===== src/rtl/seven_seg_scan_ctrl.sv =====
// Time-multiplexed scan controller for a common-anode seven-segment display.
// One shared BCD decoder, per-slot guard interval, frame-synchronous double buffering.
module seven_seg_scan_ctrl #(
   parameter int unsigned DIGITS      = 4,
   parameter int unsigned REFRESH_DIV = 50000,
   parameter int unsigned GUARD       = 500
) (
   input  logic                clk,
   input  logic                rst_n,
   input  logic                en,
   input  logic                lzb,
   input  logic                load,
   input  logic [4*DIGITS-1:0] bcd_in,
   output logic [3:0]          bcd,
   output logic [DIGITS-1:0]   an_n,
   output logic                frame_done,
   output logic                load_ack
);

   localparam int unsigned CW = $clog2(REFRESH_DIV);
   localparam int unsigned IW = $clog2(DIGITS);
   localparam int unsigned BW = 4 * DIGITS;

   typedef enum logic {GUARD_S, SHOW_S} state_t;

   state_t          state, state_nxt;
   logic [CW-1:0]   cnt, cnt_nxt;
   logic [IW-1:0]   idx, idx_nxt;
   logic [BW-1:0]   disp, disp_nxt, pend, pend_nxt;
   logic            pend_v, pend_v_nxt;
   logic [3:0]      bcd_nxt;
   logic [DIGITS-1:0] an_n_nxt;
   logic            frame_done_nxt, load_ack_nxt;
   logic            boundary, blank;
   logic [3:0]      code;

   // Digit k is dark if its code is not decimal, or if it is a leading zero under lzb.
   function automatic logic is_blank(input logic [BW-1:0] d, input logic [IW-1:0] k,
                                     input logic lz);
      logic       upper_zero;
      logic [3:0] c;
      upper_zero = 1'b1;
      c = d[4*k +: 4];
      for (int unsigned j = 0; j < DIGITS; j++) begin
         if (j >= 32'(k) && d[4*j +: 4] != 4'd0) upper_zero = 1'b0;
      end
      return (c > 4'd9) || (lz && k != '0 && upper_zero);
   endfunction

   always_comb begin
      state_nxt      = state;
      cnt_nxt        = cnt;
      idx_nxt        = idx;
      disp_nxt       = disp;
      pend_nxt       = pend;
      pend_v_nxt     = pend_v;
      frame_done_nxt = 1'b0;
      load_ack_nxt   = 1'b0;
      boundary       = 1'b0;
      if (!en) begin
         state_nxt = GUARD_S;
         cnt_nxt   = '0;
         idx_nxt   = '0;
         if (load) begin
            disp_nxt     = bcd_in;
            pend_v_nxt   = 1'b0;
            load_ack_nxt = 1'b1;
         end
      end else begin
         cnt_nxt = (cnt == CW'(REFRESH_DIV - 1)) ? '0 : cnt + 1'b1;
         case (state)
            GUARD_S: if (cnt == CW'(GUARD - 1)) state_nxt = SHOW_S;
            SHOW_S: begin
               if (cnt == CW'(REFRESH_DIV - 1)) begin
                  state_nxt = GUARD_S;
                  boundary  = (idx == IW'(DIGITS - 1));
                  idx_nxt   = boundary ? '0 : idx + 1'b1;
               end
            end
            default: state_nxt = GUARD_S;
         endcase
         // Commit happens before the new load lands, so a boundary-cycle load waits a frame.
         if (boundary) begin
            frame_done_nxt = 1'b1;
            if (pend_v) begin
               disp_nxt     = pend;
               pend_v_nxt   = 1'b0;
               load_ack_nxt = 1'b1;
            end
         end
         if (load) begin
            pend_nxt   = bcd_in;
            pend_v_nxt = 1'b1;
         end
      end
      // Outputs follow the post-edge state so they line up with the slot they describe.
      code     = disp_nxt[4*idx_nxt +: 4];
      blank    = is_blank(disp_nxt, idx_nxt, lzb);
      bcd_nxt  = (en && !blank) ? code : 4'd0;
      an_n_nxt = '1;
      if (en && state_nxt == SHOW_S && !blank) an_n_nxt[idx_nxt] = 1'b0;
   end

   always_ff @(posedge clk or negedge rst_n) begin
      if (!rst_n) begin
         state      <= GUARD_S;
         cnt        <= '0;
         idx        <= '0;
         disp       <= '0;
         pend       <= '0;
         pend_v     <= 1'b0;
         bcd        <= 4'd0;
         an_n       <= '1;
         frame_done <= 1'b0;
         load_ack   <= 1'b0;
      end else begin
         state      <= state_nxt;
         cnt        <= cnt_nxt;
         idx        <= idx_nxt;
         disp       <= disp_nxt;
         pend       <= pend_nxt;
         pend_v     <= pend_v_nxt;
         bcd        <= bcd_nxt;
         an_n       <= an_n_nxt;
         frame_done <= frame_done_nxt;
         load_ack   <= load_ack_nxt;
      end
   end

endmodule


===== config.mk =====
export PLATFORM = asap7
export DESIGN_NAME = seven_seg_scan_ctrl
export DESIGN_NICKNAME = d
export VERILOG_FILES = /design/src/rtl/seven_seg_scan_ctrl.sv
export SDC_FILE = /design/constraint.sdc
export NUM_CORES = 1
export LEC_CHECK = 0
export ABC_AREA = 1
export CAP_MARGIN = 15
export CELL_PAD_IN_SITES_DETAIL_PLACEMENT = 0
export CELL_PAD_IN_SITES_GLOBAL_PLACEMENT = 1
export CORE_MARGIN = 2
export CORE_UTILIZATION = 40
export CORNER = BC
export DETAILED_ROUTE_END_ITERATION = 7
export DONT_BUFFER_PORTS = 1
export PLACE_DENSITY_LB_ADDON = 0.1
export SETUP_SLACK_MARGIN = 50.0
export SLEW_MARGIN = 25
export SYNTH_ARGS = -nofsm -noshare
export SYNTH_HDL_FRONTEND = slang
export SYNTH_SLANG_ARGS = --single-unit

===== constraint.sdc =====
# times in ps, capacitances in fF
create_clock -name clk -period 490 [get_ports clk]
set_input_delay 49 -clock clk [delete_from_list [all_inputs] [get_ports clk]]
set_output_delay 49 -clock clk [all_outputs]
set_load 2 [all_outputs]

==> impl_metrics.json, run 1 <==
{
  "cp_common_cell": "NOR2x2",
  "cp.buffers_inverters": 0,
  "synthSimpleGateAreaFrac_pct": 30.0,
  "ant_nets": 0,
  "timing_worst_setup_path_type": "flop to flop",
  "clkSlewWorstSetupHoldPaths_ps": 16,
  "slowest_delay_ps": 52,
  "antenna_cells_inserted": 0,
  "clkLatencyLatePin_ps": 47,
  "synthDistinctLibCells": 28,
  "gr-usage-m3_pct": 9.44,
  "timing.final.max_slew_violations": 0,
  "initial_utilization_pct": 40.9,
  "worstHoldPathType": "primary input to flop",
  "timing.final.setup_violations": 0,
  "drt_pre_antenna_iters": 2,
  "cts.sinks": 62,
  "clockRootBuffer": "BUFx4",
  "die_width_um": 16.1,
  "top_level_ports": 31,
  "cts_repair_resize_count": 0,
  "clock_tree.buffer_depth": 2,
  "grt_pass1_vias": 3418,
  "drv.max_cap_violation_count": 0,
  "worstPathRequired_ps": 522,
  "syn_avg_cell_area_sq_um": 0.131,
  "finalWorstPathRequiredPeriod_ps": 317,
  "endpoint_kind": "flop",
  "htreeDepth": 3,
  "p_per_area_mw_per_mm2": 6290,
  "global_route.usage.m2_pct": 13.7,
  "vias": 3835,
  "synth-warning-count": 1,
  "overall_power_uw": 416,
  "first_iter_violations": 74,
  "max_freq_mhz": 3150,
  "outcome": "finished, final reports clean",
  "gp_routability_congestion": 0.533,
  "final_min_period_over_clock_period_pct": 64.7,
  "cts_tree": "done",
  "buffer_count_from_post_cts_setup_fixing": 0,
  "compound_gate_portion_of_the_synthesized_area_pct": 21.3,
  "grt_pass1_wl_um": 1810,
  "grt_setup_unrepaired": "false",
  "cts-buffers-inserted": 9,
  "critical_path_arrival_ps": 349,
  "worst-path-max-fanout": 26,
  "timing.critical_path.max_delay_family": "simple AND/OR/NAND/NOR gates",
  "die_area_sq_um": 258,
  "gr-total-overflow": 0,
  "grt.total_usage_pct": 5.52,
  "die-height_um": 16.1,
  "pin_count_of_the_biggest_net_entering_global_routing": 63,
  "routedWlPerCell_um": 1.87,
  "synth-adder-area-share_pct": 0,
  "synth_cells": 444,
  "totalWireLength_um": 1150,
  "clock_skew_ps": 3.31,
  "timing.critical_path.from_type": "flop",
  "peakVddDrop_mv": 1.39,
  "p_leak_nw": 30.3,
  "worst_slew_margin_rel_pct": 45.4,
  "viasPerCell": 6.23,
  "num-nets-final": 544,
  "detailed_place_hpwl_um": 823,
  "final_hold_slack_ps": 5.22,
  "slew_at_the_pin_closest_to_its_max_slew_limit_ps": 175,
  "synth_comb_area_leader": "simple AND/OR/NAND/NOR gates",
  "drc": 0,
  "use_m4_pct": 1.98,
  "synth_seq_cells": 62,
  "floorplan.rows": 44,
  "drive_gt1_share_pct": 19.1,
  "timing.final.hold_violations": 0,
  "placeableCoreArea_sq_um": 142,
  "place.port_buffers": 0,
  "cp_cell_sequence": "NOR2x2 -> NAND2x2 -> NOR2x2 -> NAND3x2 -> OAI21x1 -> OAI21x1 -> NAND2x1 -> NAND2x2 -> NOR2x2 -> AOI21x1 -> NOR2x2 -> NAND3x1",
  "gr-max-usage-layer": "M2",
  "critical_path.slowest_cell": "DFFASRHQNx1",
  "synth_area_sq_um": 58.3,
  "synth-xor-area-share_pct": 0,
  "areaGrowthSynthToFinish_pct": 13.6,
  "timing.setup.tns_ps": 0,
  "synth_sequential_area_ratio_pct": 40.3,
  "holdBufCountCts": 1
}
-- flip-flops by register name, summed over array words and instances (netlist names), 2 cells and up --
| register | flops |
|---|---|
| pend | 16 |
| disp | 16 |
| idx | 2 |
| an_n | 4 |
| bcd | 4 |
| cnt | 16 |
-- cell families after synthesis --
kind of cell    after synthesis
simple gates                171
buf+inv                      94
compound gates              116
flops                        62
other cells                   1
-- power breakdown --
group / leakage (nW) / internal, mW / total, mW / switching (mW)
registers: 6.89 / 0.155 / 0.164 / 0.00958
logic: 21.9 / 0.0358 / 0.0923 / 0.0565
clock network: 1.51 / 0.0892 / 0.160 / 0.0706
total: 30.3 / 0.280 / 0.416 / 0.137
-- layout by cell type, fill, tap and decap left out, types with 2 or more instances in the layout --
cell          n
AO21x1       37
AND2x2       19
NAND3x1       5
BUFx8         3
INVx2         2
NOR2x1       55
AND3x1       13
AOI21x1       8
BUFx16f       2
TIEHIx1      62
NOR2x2       13
NOR3x1        7
OA21x2       16
BUFx2        20
INVx1        76
NAND2x2      10
OAI21x1      49
BUFx4         9
INVx3         2
AOI22x1       3
DFFASRHQNx1  62
NAND2x1      44
AND5x1        2
-- layer usage --
layer  share of wire [%]  wire length (um)  vias up
M7                     0                 0        -
M6                     0                 0        0
M5                   3.2                37        0
M4                   7.4                85       29
M3                    43               495      157
M2                    46               531     2155
M1                     -                 -     1494
-- final cells by class --
type	instances	area [sq um]
Fill cell	753	76.2
Multi-Input combinational cell	287	29.9
Sequential cell	62	23.5
Inverter	79	3.53
Tie cell	62	2.71
Tap cell	88	2.57
Timing Repair Buffer	22	2.11
Clock buffer	14	1.75
Clock inverter	2	0.146
-- final timing paths --
kind,slack (ps),startpoint,end,cells past startpoint
max,173,cnt[0]$_DFF_PN0_,an_n[2]$_DFF_PN1_,12
min,5,en,cnt[0]$_DFF_PN0_,1
max reg2reg,173,cnt[0]$_DFF_PN0_,an_n[2]$_DFF_PN1_,12
min reg2reg,50,disp[0]$_DFF_PN0_,disp[0]$_DFF_PN0_,2
max in group asynchronous,392,rst_n,an_n[0]$_DFF_PN1_,4
min in group asynchronous,13,rst_n,pend[14]$_DFFE_PN0P_,2
-- cells in the mapped netlist --
library cell  count  area, sq um
AND2x2           19         1.66
AND3x1           13         1.14
AND4x1            1        0.102
AND5x1            2        0.233
AO21x1           37         3.24
AO22x1            1        0.131
AOI21x1           8        0.933
AOI221x1          1        0.204
AOI22x1           3        0.437
BUFx2            10        0.729
BUFx3             2        0.175
BUFx6f            3        0.437
DFFASRHQNx1      62         23.5
INVx1            76         3.32
INVx2             2        0.117
INVx4             1       0.0875
NAND2x1          44         3.85
NAND2x2          10         1.46
NAND3x1           5        0.802
NAND3x2           1        0.292
NOR2x1           55         4.81
NOR2x2           13         1.90
NOR3x1            7         1.12
OA211x2           1        0.117
OA21x2           16         1.63
OAI21x1          49         5.72
OR4x1             1        0.102
TIEHIx1           1       0.0437
-- stage by stage --
stage / std cells / utilization [%] / area (sq um) / worst slack, ps
finish: 616 / 46.5 / 66.2 / 173
global placement: 579 / 43.7 / 62.3 / 174
detailed placement: 579 / 43.7 / 62.3 / 173
global route: 616 / 46.5 / 66.2 / 155
floorplan: 505 / - / 61.0 / 217
CTS: 596 / 45.1 / 64.2 / 174
(Power assumes the default switching activity.)
==> run 2, diff against run 1 <==
clock period = 270 ps   (was 490 ps; I/O delays follow)
==> impl_metrics.json, run 2 (same netlist as run 1, synthesis figures left out) <==
{
  "antenna_cells_inserted": 0,
  "timing.setup.tns_ps": -6.69,
  "cell_area_reported_after_detailed_placement_sq_um": 66.6,
  "clkLatencyLatePin_ps": 47,
  "gp_routability_congestion": 0.549,
  "cp.buffers_inverters": 3,
  "num-nets-final": 637,
  "timing_worst_setup_path_type": "flop to flop",
  "cp_cell_sequence": "BUFx3 -> NAND2x1 -> INVx1 -> NAND2x1 -> NOR2x1 -> NAND2x1 -> OAI21x1 -> NOR2x2 -> NOR2x2 -> BUFx3 -> AOI22x1 -> NAND2x2 -> OAI21x1 -> NAND2x2 -> NOR3x1",
  "placeableCoreArea_sq_um": 142,
  "vias": 4202,
  "layout_top_registers": "cnt: 16 flops, disp: 16 flops, pend: 16 flops",
  "endpoint_kind": "flop",
  "cp_common_cell": "NAND2x1",
  "grt_pass1_vias": 3903,
  "areaGrowthSynthToFinish_pct": 27.9,
  "die-height_um": 16.1,
  "drc": 0,
  "top_level_ports": 31,
  "detail_route.wirelength.m2_um": 591,
  "m4WireLength_um": 89,
  "timing.final.setup_violations": 6,
  "peakVddDrop_mv": 3.70,
  "worstHoldPathType": "primary input to flop",
  "drive_gt1_share_pct": 32.0,
  "worst_slew_margin_rel_pct": 31.5,
  "final_min_period_over_clock_period_pct": 101,
  "finalWorstPathRequiredPeriod_ps": 272,
  "cts.sinks": 62,
  "totalWireLength_um": 1270,
  "ant_nets": 0,
  "overall_power_uw": 827,
  "critical_path_arrival_ps": 305,
  "clkSlewWorstSetupHoldPaths_ps": 16,
  "die_width_um": 16.1,
  "place.port_buffers": 0,
  "slew_at_the_pin_closest_to_its_max_slew_limit_ps": 219,
  "grt_setup_unrepaired": "true",
  "max_freq_mhz": 3680,
  "pin_count_of_the_biggest_net_entering_global_routing": 63,
  "detailed_place_hpwl_um": 874,
  "post-place-cells": 623,
  "drt_pre_antenna_iters": 2,
  "cts-buffers-inserted": 9,
  "first_iter_violations": 94,
  "clock_skew_ps": 2.86,
  "timing.final.hold_violations": 0,
  "gr-total-overflow": 0,
  "clockRootBuffer": "BUFx4",
  "viasPerCell": 5.93,
  "timing.final.ws_setup_ps": -2.08,
  "worstPathRequired_ps": 303,
  "timing.final.max_slew_violations": 0,
  "p_leak_nw": 40.0,
  "routedWlPerCell_um": 1.79,
  "detailroute.wirelength.m3_um": 565,
  "drv.max_cap_violation_count": 0,
  "htreeDepth": 3,
  "initial_utilization_pct": 40.9,
  "cts_tree": "done",
  "failed_checks": "setup timing",
  "layout.cells.most_common_list": "75 x INVx1, 62 x DFFASRHQNx1, 62 x TIEHIx1",
  "grt.total_usage_pct": 6.13,
  "stdcell_count": 709,
  "timing.critical_path.from_type": "flop",
  "outcome": "finished with violations",
  "slowest_delay_ps": 44,
  "floorplan.rows": 44,
  "die_area_sq_um": 258,
  "grt_pass1_wl_um": 2020,
  "stdcell_area_sq_um": 74.5,
  "worst-path-max-fanout": 7,
  "leading_cell_type_in_the_layout_fill_and_taps_excluded": "INVx1",
  "p_per_area_mw_per_mm2": 11100,
  "critical_path.slowest_cell": "DFFASRHQNx1",
  "final_core_util_pct": 52.3,
  "clock_tree.buffer_depth": 2,
  "timing.critical_path.max_delay_family": "simple AND/OR/NAND/NOR gates"
}
==> run 2: repair_timing <==
| item | 4_1_cts | 5_1_grt |
|---|---|---|
| endpoints found under the hold margin | 104 | 0 |
| hold buffers | 58 | 0 |
| pin swaps | 10 | 6 |
| gates resized for setup | 7 | 6 |
| setup buffers | 10 | 2 |
| setup endpoints to repair | 13 | 16 |
==> run 2: through the flow <==
| step | worst slack, ps | hold slack, ps |
|---|---|---|
| after floorplan | -3.05 | 1.21 |
| after global placement | -5.85 | 16.6 |
| after detailed placement | -7.02 | 18.3 |
| after CTS | -0.748 | 1.03 |
| after global routing | -13.1 | 0.484 |
| final | -2.08 | 3.96 |
==> run 2: worst paths after layout <==
path                                    from                   to  slack (ps)  cells past startpoint
setup / recovery            cnt[5]$_DFF_PN0_     bcd[0]$_DFF_PN0_          -2                     15
hold / removal                     bcd_in[4]  pend[4]$_DFFE_PN0P_           4                      3
setup reg to reg            cnt[5]$_DFF_PN0_     bcd[0]$_DFF_PN0_          -2                     15
hold reg to reg            disp[0]$_DFF_PN0_    disp[0]$_DFF_PN0_          50                      2
max in group asynchronous              rst_n    an_n[1]$_DFF_PN1_         165                      1
min in group asynchronous              rst_n     cnt[1]$_DFF_PN0_          23                      1
==> run 2: area by class of cell <==
class,count,area (sq um)
clock buffers,15,2.04
clock inverters,1,0.0729
fillers,830,67.9
inverters,79,3.54
multi-input cells,287,30.4
flip-flops and latches,62,23.5
well taps,88,2.57
tie cells,62,2.71
repair buffers,115,9.70
==> run 2: routing by layer <==
layer	global-route usage [%]	share of wire [%]
M3	10.9	45
M2	15.5	47
M7	0	0
M4	2.13	7.0
M5	1.43	1.7
M6	0	0
==> run 2: power by group <==
part           internal [mW]  total, mW  leakage, nW  switching, mW
Clock                  0.193      0.324         1.77          0.131
Combinational         0.0894      0.205         31.3          0.115
Sequential             0.281      0.298         6.89         0.0173
Total                  0.564      0.827         40.0          0.263
==> run 2: worst min-delay path: stages <==
cell,delay [ps]
BUFx2,11
AO21x1,13
BUFx2,12
==> run 3, diff against run 2 <==
CTS_BUF_LIST = BUFx16f_ASAP7_75t_R   (was unset)
SETUP_SLACK_MARGIN = 10.0   (was 50.0)
==> impl_metrics.json, run 3 (same netlist as run 1, synthesis figures left out) <==
{
  "pin_count_of_the_biggest_net_entering_global_routing": 63,
  "clkLatencyLatePin_ps": 38,
  "timing.final.hold_violations": 0,
  "cp_cell_sequence": "BUFx3 -> BUFx3 -> NAND2x1 -> NOR2x1 -> NAND2x1 -> NOR2x2 -> AOI21x1 -> NOR2x2 -> NOR2x2 -> NAND2x2 -> NAND2x2 -> NOR2x2 -> AOI21x1 -> NOR2x2 -> NAND3x1",
  "gr-total-overflow": 0,
  "power.switching_fraction_pct": 30.5,
  "cts-buffers-inserted": 9,
  "initial_utilization_pct": 40.9,
  "routedWlPerCell_um": 1.81,
  "die-height_um": 16.1,
  "slowest_delay_ps": 45,
  "failed_checks": "setup timing",
  "areaGrowthSynthToFinish_pct": 26.3,
  "critical_path_arrival_ps": 299,
  "drc": 0,
  "ant_nets": 0,
  "use_m4_pct": 1.71,
  "layout_top_registers": "cnt: 16 flops, disp: 16 flops, pend: 16 flops",
  "timing.critical_path.max_delay_family": "simple AND/OR/NAND/NOR gates",
  "grt.total_usage_pct": 6.02,
  "die_width_um": 16.1,
  "num-nets-final": 610,
  "leading_cell_type_in_the_layout_fill_and_taps_excluded": "INVx1",
  "stdcell_area_sq_um": 73.6,
  "clock_skew_ps": 3.27,
  "cell_area_reported_after_detailed_placement_sq_um": 66.1,
  "worstPathRequired_ps": 292,
  "cts_tree": "done",
  "cp_common_cell": "NOR2x2",
  "worst_slew_margin_rel_pct": 64.1,
  "p_per_area_mw_per_mm2": 13100,
  "outcome": "finished with violations",
  "p_switching_uw": 294,
  "p_leak_nw": 39.9,
  "final_min_period_over_clock_period_pct": 103,
  "cp.buffers_inverters": 2,
  "layout.cells.most_common_list": "77 x INVx1, 62 x DFFASRHQNx1, 62 x TIEHIx1",
  "viasPerCell": 6.06,
  "sequential_fraction_of_design_power_pct": 31.2,
  "timing.final.ws_setup_ps": -6.85,
  "worstHoldPathType": "primary input to flop",
  "peakVddDrop_mv": 3.63,
  "vias": 4133,
  "totalWireLength_um": 1240,
  "finalWorstPathRequiredPeriod_ps": 277,
  "antenna_cells_inserted": 0,
  "gr-usage-m3_pct": 10.9,
  "detailed_place_hpwl_um": 881,
  "placeableCoreArea_sq_um": 142,
  "final_core_util_pct": 51.7,
  "gr-max-usage-layer": "M2",
  "cts.sinks": 62,
  "timing.final.setup_violations": 8,
  "grt_pass1_vias": 3870,
  "endpoint_kind": "flop",
  "grt_pass1_wl_um": 2000,
  "place.port_buffers": 0,
  "slack_of_the_worst_reg_to_reg_path_ps": -7,
  "grt_setup_unrepaired": "true",
  "timing.critical_path.from_type": "flop",
  "clkSlewWorstSetupHoldPaths_ps": 8,
  "timing_worst_setup_path_type": "flop to flop",
  "critical_path.slowest_cell": "DFFASRHQNx1",
  "pwr-share-comb_pct": 19.2,
  "drive_gt1_share_pct": 28.6,
  "final_hold_slack_ps": 3.60,
  "drt_pre_antenna_iters": 2,
  "gp_routability_congestion": 0.537,
  "die_area_sq_um": 258,
  "global_route.usage.m2_pct": 14.8,
  "first_iter_violations": 124,
  "htreeDepth": 3,
  "clockRootBuffer": "BUFx16f",
  "overall_power_uw": 962,
  "floorplan.rows": 44,
  "slew_at_the_pin_closest_to_its_max_slew_limit_ps": 115,
  "pwr-share-clk_pct": 49.6,
  "power_report.internal_total_uw": 668,
  "top_level_ports": 31,
  "max_freq_mhz": 3610,
  "worst-path-max-fanout": 6,
  "drv.max_cap_violation_count": 0,
  "timing.setup.tns_ps": -43.5,
  "clock_tree.buffer_depth": 2,
  "timing.final.max_slew_violations": 0
}
## run 3: cell types whose count changed in the layout (fill, tap and decap cells not counted), moves of 3 or more
| cell | previous run | this run |
|---|---|---|
| BUFx4 | 9 | 0 |
| AND2x2 | 16 | 19 |
| INVx2 | 3 | 7 |
| BUFx2 | 58 | 24 |
| BUFx6f | 7 | 3 |
| BUFx16f | 0 | 10 |
| BUFx3 | 49 | 59 |
| AND2x4 | 3 | 0 |
| BUFx12 | 3 | 0 |
## run 3: layer usage
| metal | wire length (um) | vias to the layer above |
|---|---|---|
| M7 | 0 | - |
| M6 | 0 | 0 |
| M5 | 35 | 0 |
| M4 | 79 | 27 |
| M3 | 562 | 154 |
| M2 | 558 | 2327 |
| M1 | - | 1625 |
## run 3: final cells by class
| type | instances | area, sq um |
|---|---|---|
| Clock inverter | 7 | 0.423 |
| Fill cell | 818 | 68.8 |
| Sequential cell | 62 | 23.5 |
| Tie cell | 62 | 2.71 |
| Clock buffer | 9 | 2.89 |
| Timing Repair Buffer | 88 | 7.93 |
| Multi-Input combinational cell | 287 | 30.1 |
| Inverter | 79 | 3.53 |
| Tap cell | 88 | 2.57 |
## run 3: power by group through the flow
| stage | clock network (mW) | logic [mW] | registers (mW) |
|---|---|---|---|
| after global placement | 0 | 0.158 | 0.304 |
| after global routing | 0.495 | 0.195 | 0.302 |
| after detailed placement | 0 | 0.159 | 0.304 |
| after floorplan | 0 | 0.144 | 0.302 |
| after CTS | 0.483 | 0.182 | 0.301 |
| final | 0.477 | 0.184 | 0.300 |
## run 3: path summary, 6_finish.rpt
kind | cells past startpoint | startpoint | end
max | 15 | cnt[5]$_DFF_PN0_ | an_n[3]$_DFF_PN1_
min | 2 | bcd_in[0] | pend[0]$_DFFE_PN0P_
max reg2reg | 15 | cnt[5]$_DFF_PN0_ | an_n[3]$_DFF_PN1_
min reg2reg | 2 | disp[0]$_DFF_PN0_ | disp[0]$_DFF_PN0_
max in group asynchronous | 3 | rst_n | an_n[1]$_DFF_PN1_
min in group asynchronous | 2 | rst_n | cnt[0]$_DFF_PN0_
## run 3: per-stage QoR
step	setup WS, ps	std cells
floorplan	-3.12	505
global placement	-6.81	621
detailed placement	-9.10	621
CTS	-3.63	676
global route	-21.0	682
finish	-6.85	682
## run 3: repair_timing
item	CTS	global route
resized for setup	2	2
setup endpoints to repair	8	10
hold endpoints to repair	92	12
gates cloned	0	0
pin swaps	17	10
hold buffers	23	1
setup buffers	16	3
## run 3: worst register-to-register path, stage by stage, from the launching register on
cell and delay, ps:
DFFASRHQNx1 45, BUFx3 18, BUFx3 13, NAND2x1 9, NOR2x1 9, NAND2x1 13
NOR2x2 11, AOI21x1 21, NOR2x2 22, NOR2x2 21, NAND2x2 11, NAND2x2 14
NOR2x2 12, AOI21x1 13, NOR2x2 16, NAND3x1 13
